==> config.mk <==
export PLATFORM = asap7
export DESIGN_NAME = pcileech_cfgtlp_responder
export DESIGN_NICKNAME = d
export VERILOG_FILES = /design/src/rtl/pcileech_cfgtlp_responder.sv
export SDC_FILE = /design/constraint.sdc
export NUM_CORES = 1
export LEC_CHECK = 0
export BUFFER_PORTS_ARGS = -buffer_cell BUFx3_ASAP7_75t_R
export CAP_MARGIN = 20
export CORE_MARGIN = 1.2
export CORE_UTILIZATION = 40
export CORNER = TC
export DETAILED_ROUTE_END_ITERATION = 7
export HOLD_SLACK_MARGIN = 15.0
export PLACE_DENSITY = 0.75
export SLEW_MARGIN = 20
export SYNTH_ARGS = -nofsm -noshare
export SYNTH_HDL_FRONTEND = slang
export SYNTH_SLANG_ARGS = --single-unit
export TNS_END_PERCENT = 20
==> constraint.sdc <==
# times in ps, capacitances in fF
create_clock -name clk -period 290 [get_ports clk]
set_input_delay 0 -clock clk [delete_from_list [all_inputs] [get_ports clk]]
set_output_delay 0 -clock clk [all_outputs]
set_load 0.5 [all_outputs]
==> src/rtl/pcileech_cfgtlp_responder.sv <==
// Config-TLP responder: decodes CfgRd0/CfgWr0 from the RX stream, drives shadow
// config-space strobes and returns CplD/Cpl on the TX stream. One request in flight.
module pcileech_cfgtlp_responder #(
  parameter int TIMEOUT_CYCLES = 16
) (
  input  logic        clk,
  input  logic        rst,
  input  logic [63:0] tlps_rx_tdata,
  input  logic [7:0]  tlps_rx_tkeep,
  input  logic        tlps_rx_tvalid,
  input  logic        tlps_rx_tlast,
  output logic        tlps_rx_tready,
  output logic [63:0] tlps_tx_tdata,
  output logic [7:0]  tlps_tx_tkeep,
  output logic        tlps_tx_tvalid,
  output logic        tlps_tx_tlast,
  input  logic        tlps_tx_tready,
  input  logic [15:0] pcie_id,
  output logic        sh_rx_rden,
  output logic        sh_rx_wren,
  output logic [9:0]  sh_rx_addr,
  output logic [3:0]  sh_rx_be,
  output logic [31:0] sh_rx_data,
  output logic [7:0]  sh_rx_tag,
  input  logic        sh_tx_valid,
  input  logic        sh_tx_tlprd,
  input  logic [7:0]  sh_tx_tag,
  input  logic [31:0] sh_tx_data,
  output logic [15:0] stat_timeout_cnt
);

  typedef enum logic [2:0] {
    S_IDLE, S_HDR2, S_WAITRD, S_TX0, S_TX1, S_DROP
  } state_t;

  localparam logic [31:0] DW0_CFGRD0 = 32'h0400_0001;
  localparam logic [31:0] DW0_CFGWR0 = 32'h4400_0001;
  localparam logic [31:0] DW0_CPLD   = 32'h4A00_0001;
  localparam logic [31:0] DW0_CPL    = 32'h0A00_0000;
  localparam logic [2:0]  ST_SC      = 3'b000;
  localparam logic [2:0]  ST_UR      = 3'b001;
  localparam int          TW         = $clog2(TIMEOUT_CYCLES + 1);
  localparam logic [TW-1:0] TIMER_LAST = TW'(TIMEOUT_CYCLES - 1);

  state_t        state, state_nxt;
  logic          rx_fire;
  logic          hdr_ok;
  logic          hdr_commit;
  logic          rd_match;
  logic          rd_timeout;
  logic          is_wr;
  logic          cpl_has_data;
  logic [2:0]    cpl_status;
  logic [TW-1:0] timer;
  logic [15:0]   hdr_req_id;
  logic [7:0]    hdr_tag;
  logic [3:0]    hdr_be;
  logic [15:0]   req_id;
  logic [31:0]   cpl_data;

  // TLP payload DWs are big-endian on the wire; the shadow BRAM is little-endian.
  function automatic logic [31:0] bswap32(input logic [31:0] d);
    return {d[7:0], d[15:8], d[23:16], d[31:24]};
  endfunction

  // RX is only accepted while decoding headers or draining a dropped TLP.
  assign tlps_rx_tready = !rst && (state == S_IDLE || state == S_HDR2 || state == S_DROP);
  assign rx_fire    = tlps_rx_tvalid && tlps_rx_tready;
  assign hdr_ok     = (tlps_rx_tkeep == 8'hFF) &&
                      (tlps_rx_tdata[31:0] == DW0_CFGRD0 || tlps_rx_tdata[31:0] == DW0_CFGWR0);
  assign hdr_commit = (state == S_HDR2) && rx_fire && tlps_rx_tlast;
  assign rd_match   = sh_tx_valid && sh_tx_tlprd && (sh_tx_tag == sh_rx_tag);
  assign rd_timeout = (timer == TIMER_LAST);

  // State register.
  always_ff @(posedge clk) begin
    if (rst) state <= S_IDLE;
    else     state <= state_nxt;
  end

  // Next-state decode and TX beat formatting; TX fields come only from held context,
  // so they stay stable while the downstream stalls.
  always_comb begin
    state_nxt      = state;
    tlps_tx_tvalid = 1'b0;
    tlps_tx_tdata  = '0;
    tlps_tx_tkeep  = '0;
    tlps_tx_tlast  = 1'b0;
    unique case (state)
      S_IDLE: begin
        if (rx_fire && !tlps_rx_tlast) state_nxt = hdr_ok ? S_HDR2 : S_DROP;
      end
      S_HDR2: begin
        if (rx_fire) begin
          if (!tlps_rx_tlast) state_nxt = S_DROP;
          else if (is_wr)     state_nxt = S_TX0;
          else                state_nxt = S_WAITRD;
        end
      end
      S_WAITRD: begin
        if (rd_match || rd_timeout) state_nxt = S_TX0;
      end
      S_TX0: begin
        tlps_tx_tvalid = 1'b1;
        tlps_tx_tdata  = {pcie_id, cpl_status, 1'b0, 12'd4,
                          (cpl_has_data ? DW0_CPLD : DW0_CPL)};
        tlps_tx_tkeep  = 8'hFF;
        if (tlps_tx_tready) state_nxt = S_TX1;
      end
      S_TX1: begin
        tlps_tx_tvalid = 1'b1;
        tlps_tx_tdata  = {(cpl_has_data ? cpl_data : 32'h0), req_id, sh_rx_tag, 8'h00};
        tlps_tx_tkeep  = cpl_has_data ? 8'hFF : 8'h0F;
        tlps_tx_tlast  = 1'b1;
        if (tlps_tx_tready) state_nxt = S_IDLE;
      end
      S_DROP: begin
        if (rx_fire && tlps_rx_tlast) state_nxt = S_IDLE;
      end
      default: state_nxt = S_IDLE;
    endcase
  end

  // Control: strobes, shadow-side outputs, completion kind, timeout timer and counter.
  always_ff @(posedge clk) begin
    if (rst) begin
      sh_rx_rden       <= 1'b0;
      sh_rx_wren       <= 1'b0;
      sh_rx_addr       <= '0;
      sh_rx_be         <= '0;
      sh_rx_data       <= '0;
      sh_rx_tag        <= '0;
      stat_timeout_cnt <= '0;
      timer            <= '0;
      is_wr            <= 1'b0;
      cpl_has_data     <= 1'b0;
      cpl_status       <= ST_SC;
    end else begin
      sh_rx_rden <= 1'b0;
      sh_rx_wren <= 1'b0;
      if (state == S_IDLE && rx_fire) is_wr <= (tlps_rx_tdata[31:0] == DW0_CFGWR0);
      if (hdr_commit) begin
        sh_rx_addr   <= tlps_rx_tdata[11:2];
        sh_rx_be     <= hdr_be;
        sh_rx_tag    <= hdr_tag;
        timer        <= '0;
        cpl_status   <= ST_SC;
        cpl_has_data <= !is_wr;
        if (is_wr) begin
          sh_rx_wren <= 1'b1;
          sh_rx_data <= bswap32(tlps_rx_tdata[63:32]);
        end else begin
          sh_rx_rden <= 1'b1;
        end
      end
      if (state == S_WAITRD && !rd_match) begin
        if (rd_timeout) begin
          cpl_has_data <= 1'b0;
          cpl_status   <= ST_UR;
          if (stat_timeout_cnt != 16'hFFFF) stat_timeout_cnt <= stat_timeout_cnt + 16'd1;
        end else begin
          timer <= timer + TW'(1);
        end
      end
    end
  end

  // Datapath context: header fields and read data, no reset needed.
  always_ff @(posedge clk) begin
    if (state == S_IDLE && rx_fire) begin
      hdr_req_id <= tlps_rx_tdata[63:48];
      hdr_tag    <= tlps_rx_tdata[47:40];
      hdr_be     <= tlps_rx_tdata[35:32];
    end
    if (hdr_commit) req_id <= hdr_req_id;
    if (state == S_WAITRD && rd_match) cpl_data <= bswap32(sh_tx_data);
  end

endmodule
==> results.md, run 1 <==
* Buf/Inv on CP at 3
* Layout Cells excl Fill at 1633
* Yosys reg bits at 161
* Worst vdd ir at around 0.0045 V
* Final WL at roughly 3.4 mm
* Simple-gate share of the synthesized area at 0.232
* Core area at between 200 and 300 um2
* # port buffers at between 200 and 300
* DRC violation total after the first TritonRoute iteration at between 200 and 250
* CTS tree: done
* WL/cell at 2.06 um
* # setup viols final at 82
* Slew HR at 0.661
* Clock Latency Late Sink at 85 ps
* XOR/XNOR share of the synthesized area at 0.00909
* Fmax at 3230 MHz
* Final instance area at 172 um2
* Critical path's most frequent cell: BUFx3
* # rows at 59
* Synth warnings at 1
* Slew Viols, Final at 0
* Flop-to-flop setup slack at -18 ps
* Share of cells above drive strength 1 at 0.615
* Placed Area at approximately 130 um2
* Top post-synthesis cells by area: DFFHQNx1, OA211x2, NAND2x1
* Final period utilization at 1.07
* Top Family by Delay on Critical Path: simple AND/OR/NAND/NOR gates
* Die X at about 19 um
* Starting density of the core at 0.410
* Overflow after GRT at 0
* Arr. time, crit path at between 300 and 400 ps
* Largest net degree at the start of global routing at between 50 and 60
* Failing checks: setup timing
* First-pass GRT wire length at around 4.6 mm
* Unrepaired setup endpoints after global routing: true
* Main combinational cell family by area after synthesis: simple AND/OR/NAND/NOR gates
* Most area-hungry cell type in the Yosys netlist: DFFHQNx1
* Clock Tree Root: BUFx4
* Slew @ Worst Pin at roughly 110 ps
* Worst setup path category: reg2out
* Clock Sinks at around 160
* Io pins at roughly 280
* Worst clock skew at 6.78 ps
* Placed Instances at approximately 1200
* Crit-path cells: BUFx3, OR3x2, OR2x6, BUFx4f, NOR2x1, BUFx3
* Die Area at roughly 350 um2
* Nets at roughly 1600
* Critical Path Sink Type: primary output
* GPL Wtd Cong at 0.551
* Fin. Hold Viols at 0
* Total Neg Setup Slack at -907 ps
* Deepest clock path buffer count at 2
* Total of max-cap violations at 0
* Critical Path RT at around 290 ps
* Total CTS buffers at 17
* Area delta synth->final at 62.4%
* Post-route ant nets at 0
* Vias in the first global route at 9124
* Status: finished with violations
* # diodes at 0
* Htree depth at 4
* Layout fillers at roughly 1100
* Final WS setup at -19.7 ps
* CP peak stage delay at roughly 56 ps
* Worst path slowest cell: DFFHQNx1
* CP max FO at 5
* Compound-Gate Fraction of Synth Area at 0.217
* Tmin final at approximately 310 ps
* Post-synth cell types at 37
* PD cells at ~12000 mW/mm2
* Synth Instances at just over 800
* Synth top area share at 0.444
* Mean number of vias per cell at approximately 6.4
* Leakage at approximately 190 nW
* Die height at between 15 and 20 um
* Mapped cell area at 106 um2
* Router iterations before antenna repair at 4
* Post-synthesis adder-cell area fraction at 0
* DRC at 0
* Syn Area/Cell at 0.130 um2
* GR Util All Layers at 0.100
* Worst hold margin at roughly 17 ps
* Reg clk slew, reported paths at approximately 18 ps
* Register area share after synthesis at 0.444
* Hold WC Path Type: in2reg
* HPWL after DPL at slightly below 2 mm
* Crit path launch type: flop
* Via count of the routed design at approximately 10000
## metal layers
layer / routed length (um) / vias to the layer above / GRT usage / part of all wire
M3: 1700 / 765 / 0.200 / 0.50
M5: 205 / 4 / 0.0368 / 0.061
M7: 3 / - / 0 / 0.00089
M2: 1080 / 5300 / 0.210 / 0.32
M1: - / 4091 / - / -
M6: 0 / 4 / 0 / 0
M4: 377 / 206 / 0.0442 / 0.11
## worst paths after layout
path,from,endpoint,cells after the start
worst max-delay path,state[2],tlps_tx_tdata[40],6
worst max register to register,state[2],sh_rx_data[13],7
worst min register to register,req_id[12],req_id[12],1
worst min-delay path,tlps_rx_tkeep[4],state[2],6
## sequential cells by signal, summed over array words and instances (netlist names), 4 cells and up
register          count
stat_timeout_cnt     16
sh_rx_be              4
sh_rx_tag             8
timer                 5
req_id               16
hdr_req_id           16
cpl_data             32
hdr_tag               8
sh_rx_addr           10
hdr_be                4
sh_rx_data           32
## synthesized netlist by cell type (all sizes together)
master    n
AO32      4
OAI22     5
AOI211    3
AOI221    3
OR4      10
AO22     18
AND5      3
AO21     33
AND2     23
OA31      1
AOI21    19
NOR2     51
OR3      44
OAI21     4
XNOR2     6
OR2       5
NAND3     2
AND4      7
BUF      73
DFFHQN  161
AO221     1
INV     106
NOR3      3
OA21     51
OR5       6
OA211    61
AND3     31
NAND2    81
TIELO     1
## cells by family (layout without fill, tap and decap cells)
| group | after synthesis | count (layout) |
|---|---|---|
| buffers and inverters | 179 | 871 |
| XOR/XNOR | 6 | 6 |
| AND/OR/NAND/NOR | 266 | 267 |
| flip-flops | 161 | 161 |
| other | 1 | 7 |
| AO/OA/AOI/OAI | 203 | 203 |
## tightest hold or removal path, cell delays in order
cell and delay, ps:
BUFx3 13, AND5x1 19, INVx1 7, OR2x2 16, AO32x1 20, OA211x2 24
## area by class of cell
| cell class | count | area [um2] | share of cell area |
|---|---|---|---|
| Clock buffer | 21 | 4.65 | 0.0271 |
| Tie cell | 7 | 0.306 | 0.00178 |
| Tap cell | 118 | 3.44 | 0.0200 |
| Timing Repair Buffer | 733 | 60.1 | 0.350 |
| Multi-Input combinational cell | 476 | 48.9 | 0.285 |
| Clock inverter | 11 | 2.81 | 0.0164 |
| Sequential cell | 161 | 46.9 | 0.273 |
| Inverter | 106 | 4.71 | 0.0274 |
## stage by stage
step / worst slack, ps / utilization / power, mW
after floorplan: -23.8 / - / 1.11
after global placement: -9.80 / 0.517 / 1.22
after detailed placement: -12.0 / 0.517 / 1.22
after CTS: -18.1 / 0.623 / 1.95
after global routing: -29.9 / 0.666 / 2.03
final: -19.7 / 0.666 / 1.99
## what timing repair did
item	CTS	global route
endpoints found under the hold margin	154	56
endpoints found under the setup margin	81	114
hold buffers	248	146
pin swaps	10	6
gates cloned	2	0
resized for setup	22	5
setup buffers	8	2
## power by group
| part | internal, mW | leakage, nW | switching (mW) |
|---|---|---|---|
| logic | 0.269 | 142 | 0.160 |
| registers | 0.813 | 35.4 | 0.0675 |
| clock network | 0.370 | 8.95 | 0.309 |
## cells in the final DEF, fill, tap and decap left out, drive strengths merged
master / netlist / layout
INV: 106 / 110
OA31: 1 / 1
XNOR2: 6 / 6
AO21: 33 / 33
AOI21: 19 / 19
CKINVDC: 0 / 7
NOR3: 3 / 3
NAND2: 81 / 81
AO32: 4 / 4
OR4: 10 / 10
OAI22: 5 / 5
OR3: 44 / 44
NOR2: 51 / 51
OA21: 51 / 51
AND2: 23 / 23
DFFHQN: 161 / 161
OAI21: 4 / 4
AND5: 3 / 3
AO22: 18 / 18
AND3: 31 / 31
BUF: 73 / 754
AOI221: 3 / 3
OR5: 6 / 6
TIELO: 1 / 7
OR2: 5 / 6
OA211: 61 / 61
AND4: 7 / 7
AOI211: 3 / 3
AO221: 1 / 1
NAND3: 2 / 2
No activity file was read; power rests on OpenSTA's default activity.
==> run 2: changes to the inputs <==
- ABC_AREA: default -> 1
- PLACE_DENSITY: 0.75 -> 0.74
==> run 2 against run 1 <==
  * The run still ends with setup timing unresolved
  * Critical path depth is 1 higher
  * Via count is 5.4% higher
  * Final cell count is 8.6% higher
  * Non-clock buffer count is 7 higher
  * Combinational power is 17% higher
  * Power is 2.5% higher
  * Clock power is 5.9% lower
  * Worst setup slack worse by 8.6 ps
  * Count of clock-buffer cells in the layout is 4 lower
  * Die area is 7.3% higher
  * Cell area is 5.9% higher
  * Largest cell class unchanged
  * Largest power group unchanged
  * Highest routed layer is now M5
==> results.md, run 2 <==
* Status: finished with violations
* Failing checks: setup timing
* Clock Latency Late Sink at 87 ps (+2 ps)
* R2R depth at 11 (+4)
* WP depth at 7 (+1)
* Synth Instances at 938 (+15%)
* Area delta synth->final at 58.6%
* Flop-to-flop setup slack at -24 ps (-6 ps)
* Commonest non-fill, non-tap cell in the layout: BUFx2
* Register area share after synthesis at 0.409 (-0.0343)
* Worst setup path startpoint: state[2]
* Synth top area share at 0.409 (-0.0343)
* Worst path slowest cell: DFFHQNx1
* Total of max-cap violations at 0 (unchanged)
* Router iterations before antenna repair at 5 (+1)
* CP peak stage delay at 59 ps (+3 ps)
* Slew HR at 0.527 (-0.134)
* Critical Path RT at 290 ps (about the same)
* Layout fillers at 1252 (+13%)
* Critical path's most frequent cell: BUFx3
* Worst clock skew at 7.37 ps (+0.594 ps)
* Post-synth top cells: INVx1, DFFHQNx1, OA21x2
* Unrepaired setup endpoints after global routing: true
* Post-Place Setup Slack at -0.0860 ps (+12.0 ps)
* Die height at 19.3 um (+3.6%)
* Largest net degree at the start of global routing at 45 (-13%)
* # port buffers at 274 (unchanged)
* Critical R2R Launch: state[0]
* # diodes at 0 (unchanged)
* Tmin final at 318 ps (+8.64 ps)
* PD cells at 11200 mW/mm2 (-3.2%)
* Share of cells above drive strength 1 at 0.599 (-0.0160)
* Commonest non-fill, non-tap cells in the layout: BUFx2, BUFx3, INVx1
* # rows at 62 (+5.1%)
* Final WS setup at -28.3 ps (-8.64 ps)
* Multi-input logic area at 54.8 um2 (+12%)
* Share of flip-flops with an asynchronous set or reset at 0 (unchanged)
* Nets at 1771 (+8.2%)
* Syn Area/Cell at 0.122 um2 (-5.7%)
* Worst Setup EP: tlps_tx_tdata[45]
* Buf/Inv on CP at 5 (+2)
* Total CTS buffers at 17 (unchanged)
* Reg clk slew, reported paths at 20 ps (about the same)
* Hold WC Path Type: in2reg
* Arr. time, crit path at 318 ps (+9 ps)
* Worst hold margin at 14.4 ps (-2.72 ps)
* Post-synth cell types at 31 (-16%)
* Fin. Hold Viols at 0 (unchanged)
* Fmax at 3140 MHz (-2.7%)
* WL/cell at 1.94 um (-5.7%)
* Reg area at 47.0 um2 (about the same)
* GPL Wtd Cong at 0.564 (+2.2%)
* Yosys reg bits at 161 (unchanged)
* Crit-path cells: INVx2, BUFx3, NAND3x2, INVx1, BUFx5, AO32x1, BUFx3
* Crit path launch type: flop
* Post-route ant nets at 0 (unchanged)
* First-pass GRT wire length at 4.86 mm (+6.9%)
* CTS tree: done
* Mean number of vias per cell at 6.17 (-2.9%)
* Critical Path Sink Type: primary output
* Capture point of the worst reg-to-reg path: cpl_has_data
* Slew @ Worst Pin at 151 ps (+43.0 ps)
* Deepest clock path buffer count at 2 (unchanged)
* Worst vdd ir at 0.00503 V (+12%)
* Starting density of the core at 0.407 (-0.00338)
* Htree depth at 4 (unchanged)
* Via count of the routed design at 10932 (+5.4%)
* Mapped cell area at 115 um2 (+8.4%)
* Slew Viols, Final at 0 (unchanged)
* Pwr Total at 2.04 mW (+2.5%)
* Count leader, synth: INVx1
* Most area-hungry cell type in the Yosys netlist: DFFHQNx1
* Io pins at 282 (unchanged)
* Die Area at 374 um2 (+7.3%)
* Final period utilization at 1.10 (+0.0298)
* Clock Sinks at 161 (unchanged)
* CP max FO at 24 (+19)
* Top Family by Delay on Critical Path: buffers and inverters
* DRC at 0 (unchanged)
* Clock Tree Root: BUFx4
* Die X at 19.3 um (+3.6%)
* Leakage at 202 nW (+8.1%)
* Top post-synthesis cells by area: DFFHQNx1, OA21x2, INVx1
* Overflow after GRT at 0 (unchanged)
* Worst setup path category: reg2out
* GR Util All Layers at 0.101 (+0.000529)
* # setup viols final at 58 (-29%)
* Final WL at 3.44 mm (+2.4%)
* Vias in the first global route at 9975 (+9.3%)
* DRC violation total after the first TritonRoute iteration at 210 (-7.1%)
* Core area at 282 um2 (+9.3%)
* HPWL after DPL at 2.11 mm (+6.7%)
* Largest registers: cpl_data (32), sh_rx_data (32)
* Primary FF master, synth: DFFHQNx1
* Synth warnings at 1 (unchanged)
## run 2: metal layers
layer,vias up,routed length (um),track usage
M1,4339,-,-
M2,5640,1160,0.212
M3,751,1720,0.212
M4,202,359,0.0354
M5,0,197,0.0299
M6,0,0,0
M7,-,0,0
## run 2: what timing repair did
action	in CTS	in global routing
hold buffers	277	127
endpoints found under the hold margin	150	114
pin swaps	32	15
setup endpoints to repair	68	146
setup buffers	9	0
cloned	3	0
gates resized for setup	33	14
## run 2: how the worst min path moves through the flow
stage | start | end | slack [ps] | cells after the start
after global routing | tlps_rx_tlast | req_id[13] | 13 | 7
final | tlps_rx_tvalid | is_wr | 14 | 7
after global placement | tlps_rx_tdata[55] | hdr_req_id[7] | 25 | 2
after CTS | sh_tx_data[19] | cpl_data[11] | -57 | 4
after detailed placement | tlps_rx_tdata[55] | hdr_req_id[7] | 25 | 2
after floorplan | tlps_rx_tdata[61] | hdr_req_id[13] | 8 | 1
## run 2: worst register-to-register path, stage delays in order (launching register included)
cell	delay [ps]
DFFHQNx2	64
BUFx3	24
INVx2	11
NAND2x2	13
NAND2x2	16
NAND3x2	19
NOR2x2	22
BUFx6f	23
BUFx2	36
AND2x2	33
AO21x1	17
AND3x1	24
## run 2: final cells by class
type	count	share of cell area
Tie cell	7	0.00168
Multi-Input combinational cell	532	0.301
Clock inverter	15	0.0215
Clock buffer	17	0.0185
Tap cell	124	0.0199
Inverter	177	0.0441
Sequential cell	161	0.258
Timing Repair Buffer	740	0.335
## run 2: cells by family (layout without fill, tap and decap cells)
group / count (synthesis) / in the layout / synth area share
compound gates: 271 / 271 / 0.247
xor+xnor: 19 / 19 / 0.0266
buf+inv: 244 / 949 / 0.117
flops: 161 / 161 / 0.409
other cells: 1 / 7 / 0.000381
simple gates: 242 / 242 / 0.199
## run 2: through the flow
step           std cells  TNS (ps)   util  instance area [um2]
4_1_cts             1646      -877  0.610                  172
2_1_floorplan        944     -53.0      -                  115
6_report            1773      -798  0.645                  182
3_3_place_gp        1325         0  0.505                  142
3_5_place_dp        1325   -0.0860  0.505                  142
5_1_grt             1773     -1677  0.645                  182
## run 2: power by group
part           switching, mW  internal (mW)
Clock                  0.345          0.294
Sequential            0.0628          0.835
Combinational          0.220          0.280
==> run 3: changes to the inputs <==
- CORE_UTILIZATION: 40 -> 53
- PLACE_DENSITY: 0.74 -> 0.89
- clock period: 290 -> 300 ps (I/O delays scaled with it)
==> run 3 against run 2 <==
  * The flow still finishes with violations (setup timing)
  * Worst setup slack improved by 9.6 ps
  * Sequential power fell by 2%
  * Cell area decreased by 1.7%
  * Sequential share of layout area increased by 0.44 points
  * Sequential cell count is the same
  * Clock power rose by 2%
  * Non-clock buffer count fell by 23
  * Combinational power about the same
  * Via count up 11%
  * Clock skew is 0.96 ps lower
  * Worst hold slack improved by 3.1 ps
  * Critical path type unchanged
  * Critical endpoint is now tlps_tx_tdata[63]
==> results.md, run 3 (synthesized netlist as in run 2, its figures left out) <==
* Arr. time, crit path at 319 ps (about the same)
* Layout Cells excl Fill at 1735 (-2.1%)
* Buf/Inv on CP at 3 (-2)
* Status: finished with violations
* Io pins at 282 (unchanged)
* Placed Instances at 1291 (-2.6%)
* # rows at 53 (-15%)
* WL M3 at 2.31 mm (+35%)
* Htree depth at 4 (unchanged)
* Hold WC Path Type: in2reg
* # setup viols final at 59 (+1.7%)
* Critical Path RT at 300 ps (+10 ps)
* Total of max-cap violations at 0 (unchanged)
* Deepest clock path buffer count at 2 (unchanged)
* Fmax at 3140 MHz
* Hold Path Stages at 8 (+1)
* WL/cell at 2.56 um (+32%)
* Starting density of the core at 0.548 (+0.141)
* Commonest non-fill, non-tap cell in the layout: BUFx2
* CTS tree: done
* PD cells at 11300 mW/mm2 (+1.3%)
* Mean number of vias per cell at 6.99 (+13%)
* Largest net degree at the start of global routing at 57 (+27%)
* GPL Wtd Cong at 0.572 (+1.5%)
* Nets at 1751 (-1.1%)
* First-pass GRT wire length at 5.62 mm (+15%)
* Worst setup path category: reg2out
* Slew @ Worst Pin at 167 ps (+15.4 ps)
* Clock Sinks at 161 (unchanged)
* Final WL at 4.45 mm (+29%)
* GR Util All Layers at 0.149 (+0.0477)
* CP peak stage delay at 73 ps (+14 ps)
* Crit-path cells: NOR2x1, BUFx3, NAND2x2, INVx2, AO32x1, BUFx3
* Final period utilization at 1.06
* Unrepaired setup endpoints after global routing: true
* Clock Tree Root: BUFx4
* Vias in the first global route at 10567 (+5.9%)
* Leakage at 197 nW (-2.3%)
* # port buffers at 274 (unchanged)
* Largest registers: cpl_data (32), sh_rx_data (32)
* Clock Latency Late Sink at 86 ps (-2 ps)
* Failing checks: setup timing
* Pwr Total at 2.03 mW (-0.34%)
* DRC violation total after the first TritonRoute iteration at 221 (+5.2%)
* Die Area at 293 um2 (-22%)
* # diodes at 0 (unchanged)
* Via count of the routed design at 12135 (+11%)
* Area delta synth->final at 56.0%
* Total CTS buffers at 17 (unchanged)
* Worst vdd ir at 0.00684 V (+36%)
* Router iterations before antenna repair at 4 (-1)
* Die X at 17.1 um (-11%)
* Critical Path Sink Type: primary output
* R2R depth at 8 (-3)
* Slew Viols, Final at 0 (unchanged)
* Die height at 17.1 um (-11%)
* Slew HR at 0.478 (-0.0482)
* CP max FO at 7 (-71%)
* WP depth at 6 (-1)
* Critical path's most frequent cell: BUFx3
* Routed wl M4 at 654 um (+82%)
* Worst path slowest cell: DFFHQNx2
* Final WS setup at -18.7 ps (+9.62 ps)
* Worst clock skew at 6.41 ps (-0.956 ps)
* Wl on M2 at 1.21 mm (+4.1%)
* DRC at 0 (unchanged)
* Post-route ant nets at 0 (unchanged)
* Tmin final at ~320 ps
* Share of cells above drive strength 1 at 0.594 (-0.00431)
* Core area at 209 um2 (-26%)
* Crit path launch type: flop
* Overflow after GRT at 0 (unchanged)
* Top Family by Delay on Critical Path: flip-flops
* Commonest non-fill, non-tap cells in the layout: BUFx2, BUFx3, INVx1
* HPWL after DPL at 2.06 mm (-2.2%)
* Reg clk slew, reported paths at 18 ps (-2 ps)
* Fin. Hold Viols at 0 (unchanged)
==> run 3: cell types whose count changed in the layout (fill, tap and decap cells not counted), moves of 2 or more <==
cell and delta:
BUFx2 -6, BUFx24 +2, BUFx3 -5, BUFx6f -11, CKINVDCx11 -3, CKINVDCx5p33 +2, CKINVDCx8 -3, INVx2 -2
INVx3 +4, NAND2x1 -2, NAND2x2 +2
==> run 3: final timing paths <==
path	startpoint	to	slack [ps]
max	state[0]	tlps_tx_tdata[63]	-19
min	sh_tx_data[2]	cpl_data[26]	17
max reg2reg	stat_timeout_cnt[1]	stat_timeout_cnt[14]	-15
min reg2reg	req_id[8]	req_id[8]	53
==> run 3: routing by layer <==
layer / share of wire / up-vias / global-route usage
M7: 0 / - / 0
M2: 0.27 / 6201 / 0.282
M5: 0.060 / 2 / 0.0490
M4: 0.15 / 300 / 0.0609
M1: - / 4299 / -
M6: 0 / 0 / 0
M3: 0.52 / 1333 / 0.328
==> run 3: cell type report <==
class	count	area, um2
Tie cell	7	0.306
Fill cell	632	30.4
Tap cell	106	3.09
Clock buffer	21	4.48
Inverter	177	8.08
Timing Repair Buffer	717	58.5
Sequential cell	161	47.0
Timing Repair inverter	3	0.204
Multi-Input combinational cell	532	55.0
Clock inverter	11	2.42
==> run 3: power breakdown <==
group	switching, mW	internal (mW)	leakage (nW)
clock network	0.309	0.342	8.69
logic	0.234	0.264	153
registers	0.0729	0.808	35.7
total	0.616	1.41	197
==> run 3: what timing repair did <==
| item | CTS | global route |
|---|---|---|
| gates cloned | 3 | 0 |
| pin swaps | 29 | 38 |
| hold buffers | 268 | 130 |
| resized for setup | 27 | 19 |
| setup endpoints to repair | 68 | 167 |
| endpoints found under the hold margin | 147 | 102 |
| setup buffers | 8 | 3 |
==> run 3: worst register-to-register path, delay by kind of cell, from the launching register on <==
family	cells	stage delay, ps
simple gates	7	205
flops	1	70
compound gates	1	20
==> run 3: stage by stage <==
stage	utilization	hold slack (ps)	worst slack, ps	setup TNS [ps]	cell area, um2
floorplan	-	8.20	2.72	0	115
CTS	0.804	-54.2	-9.52	-249	168
global route	0.855	15.6	-25.9	-1207	179
detailed placement	0.669	25.1	2.42	0	140
finish	0.855	17.4	-18.7	-462	179
global placement	0.669	24.8	7.72	0	140
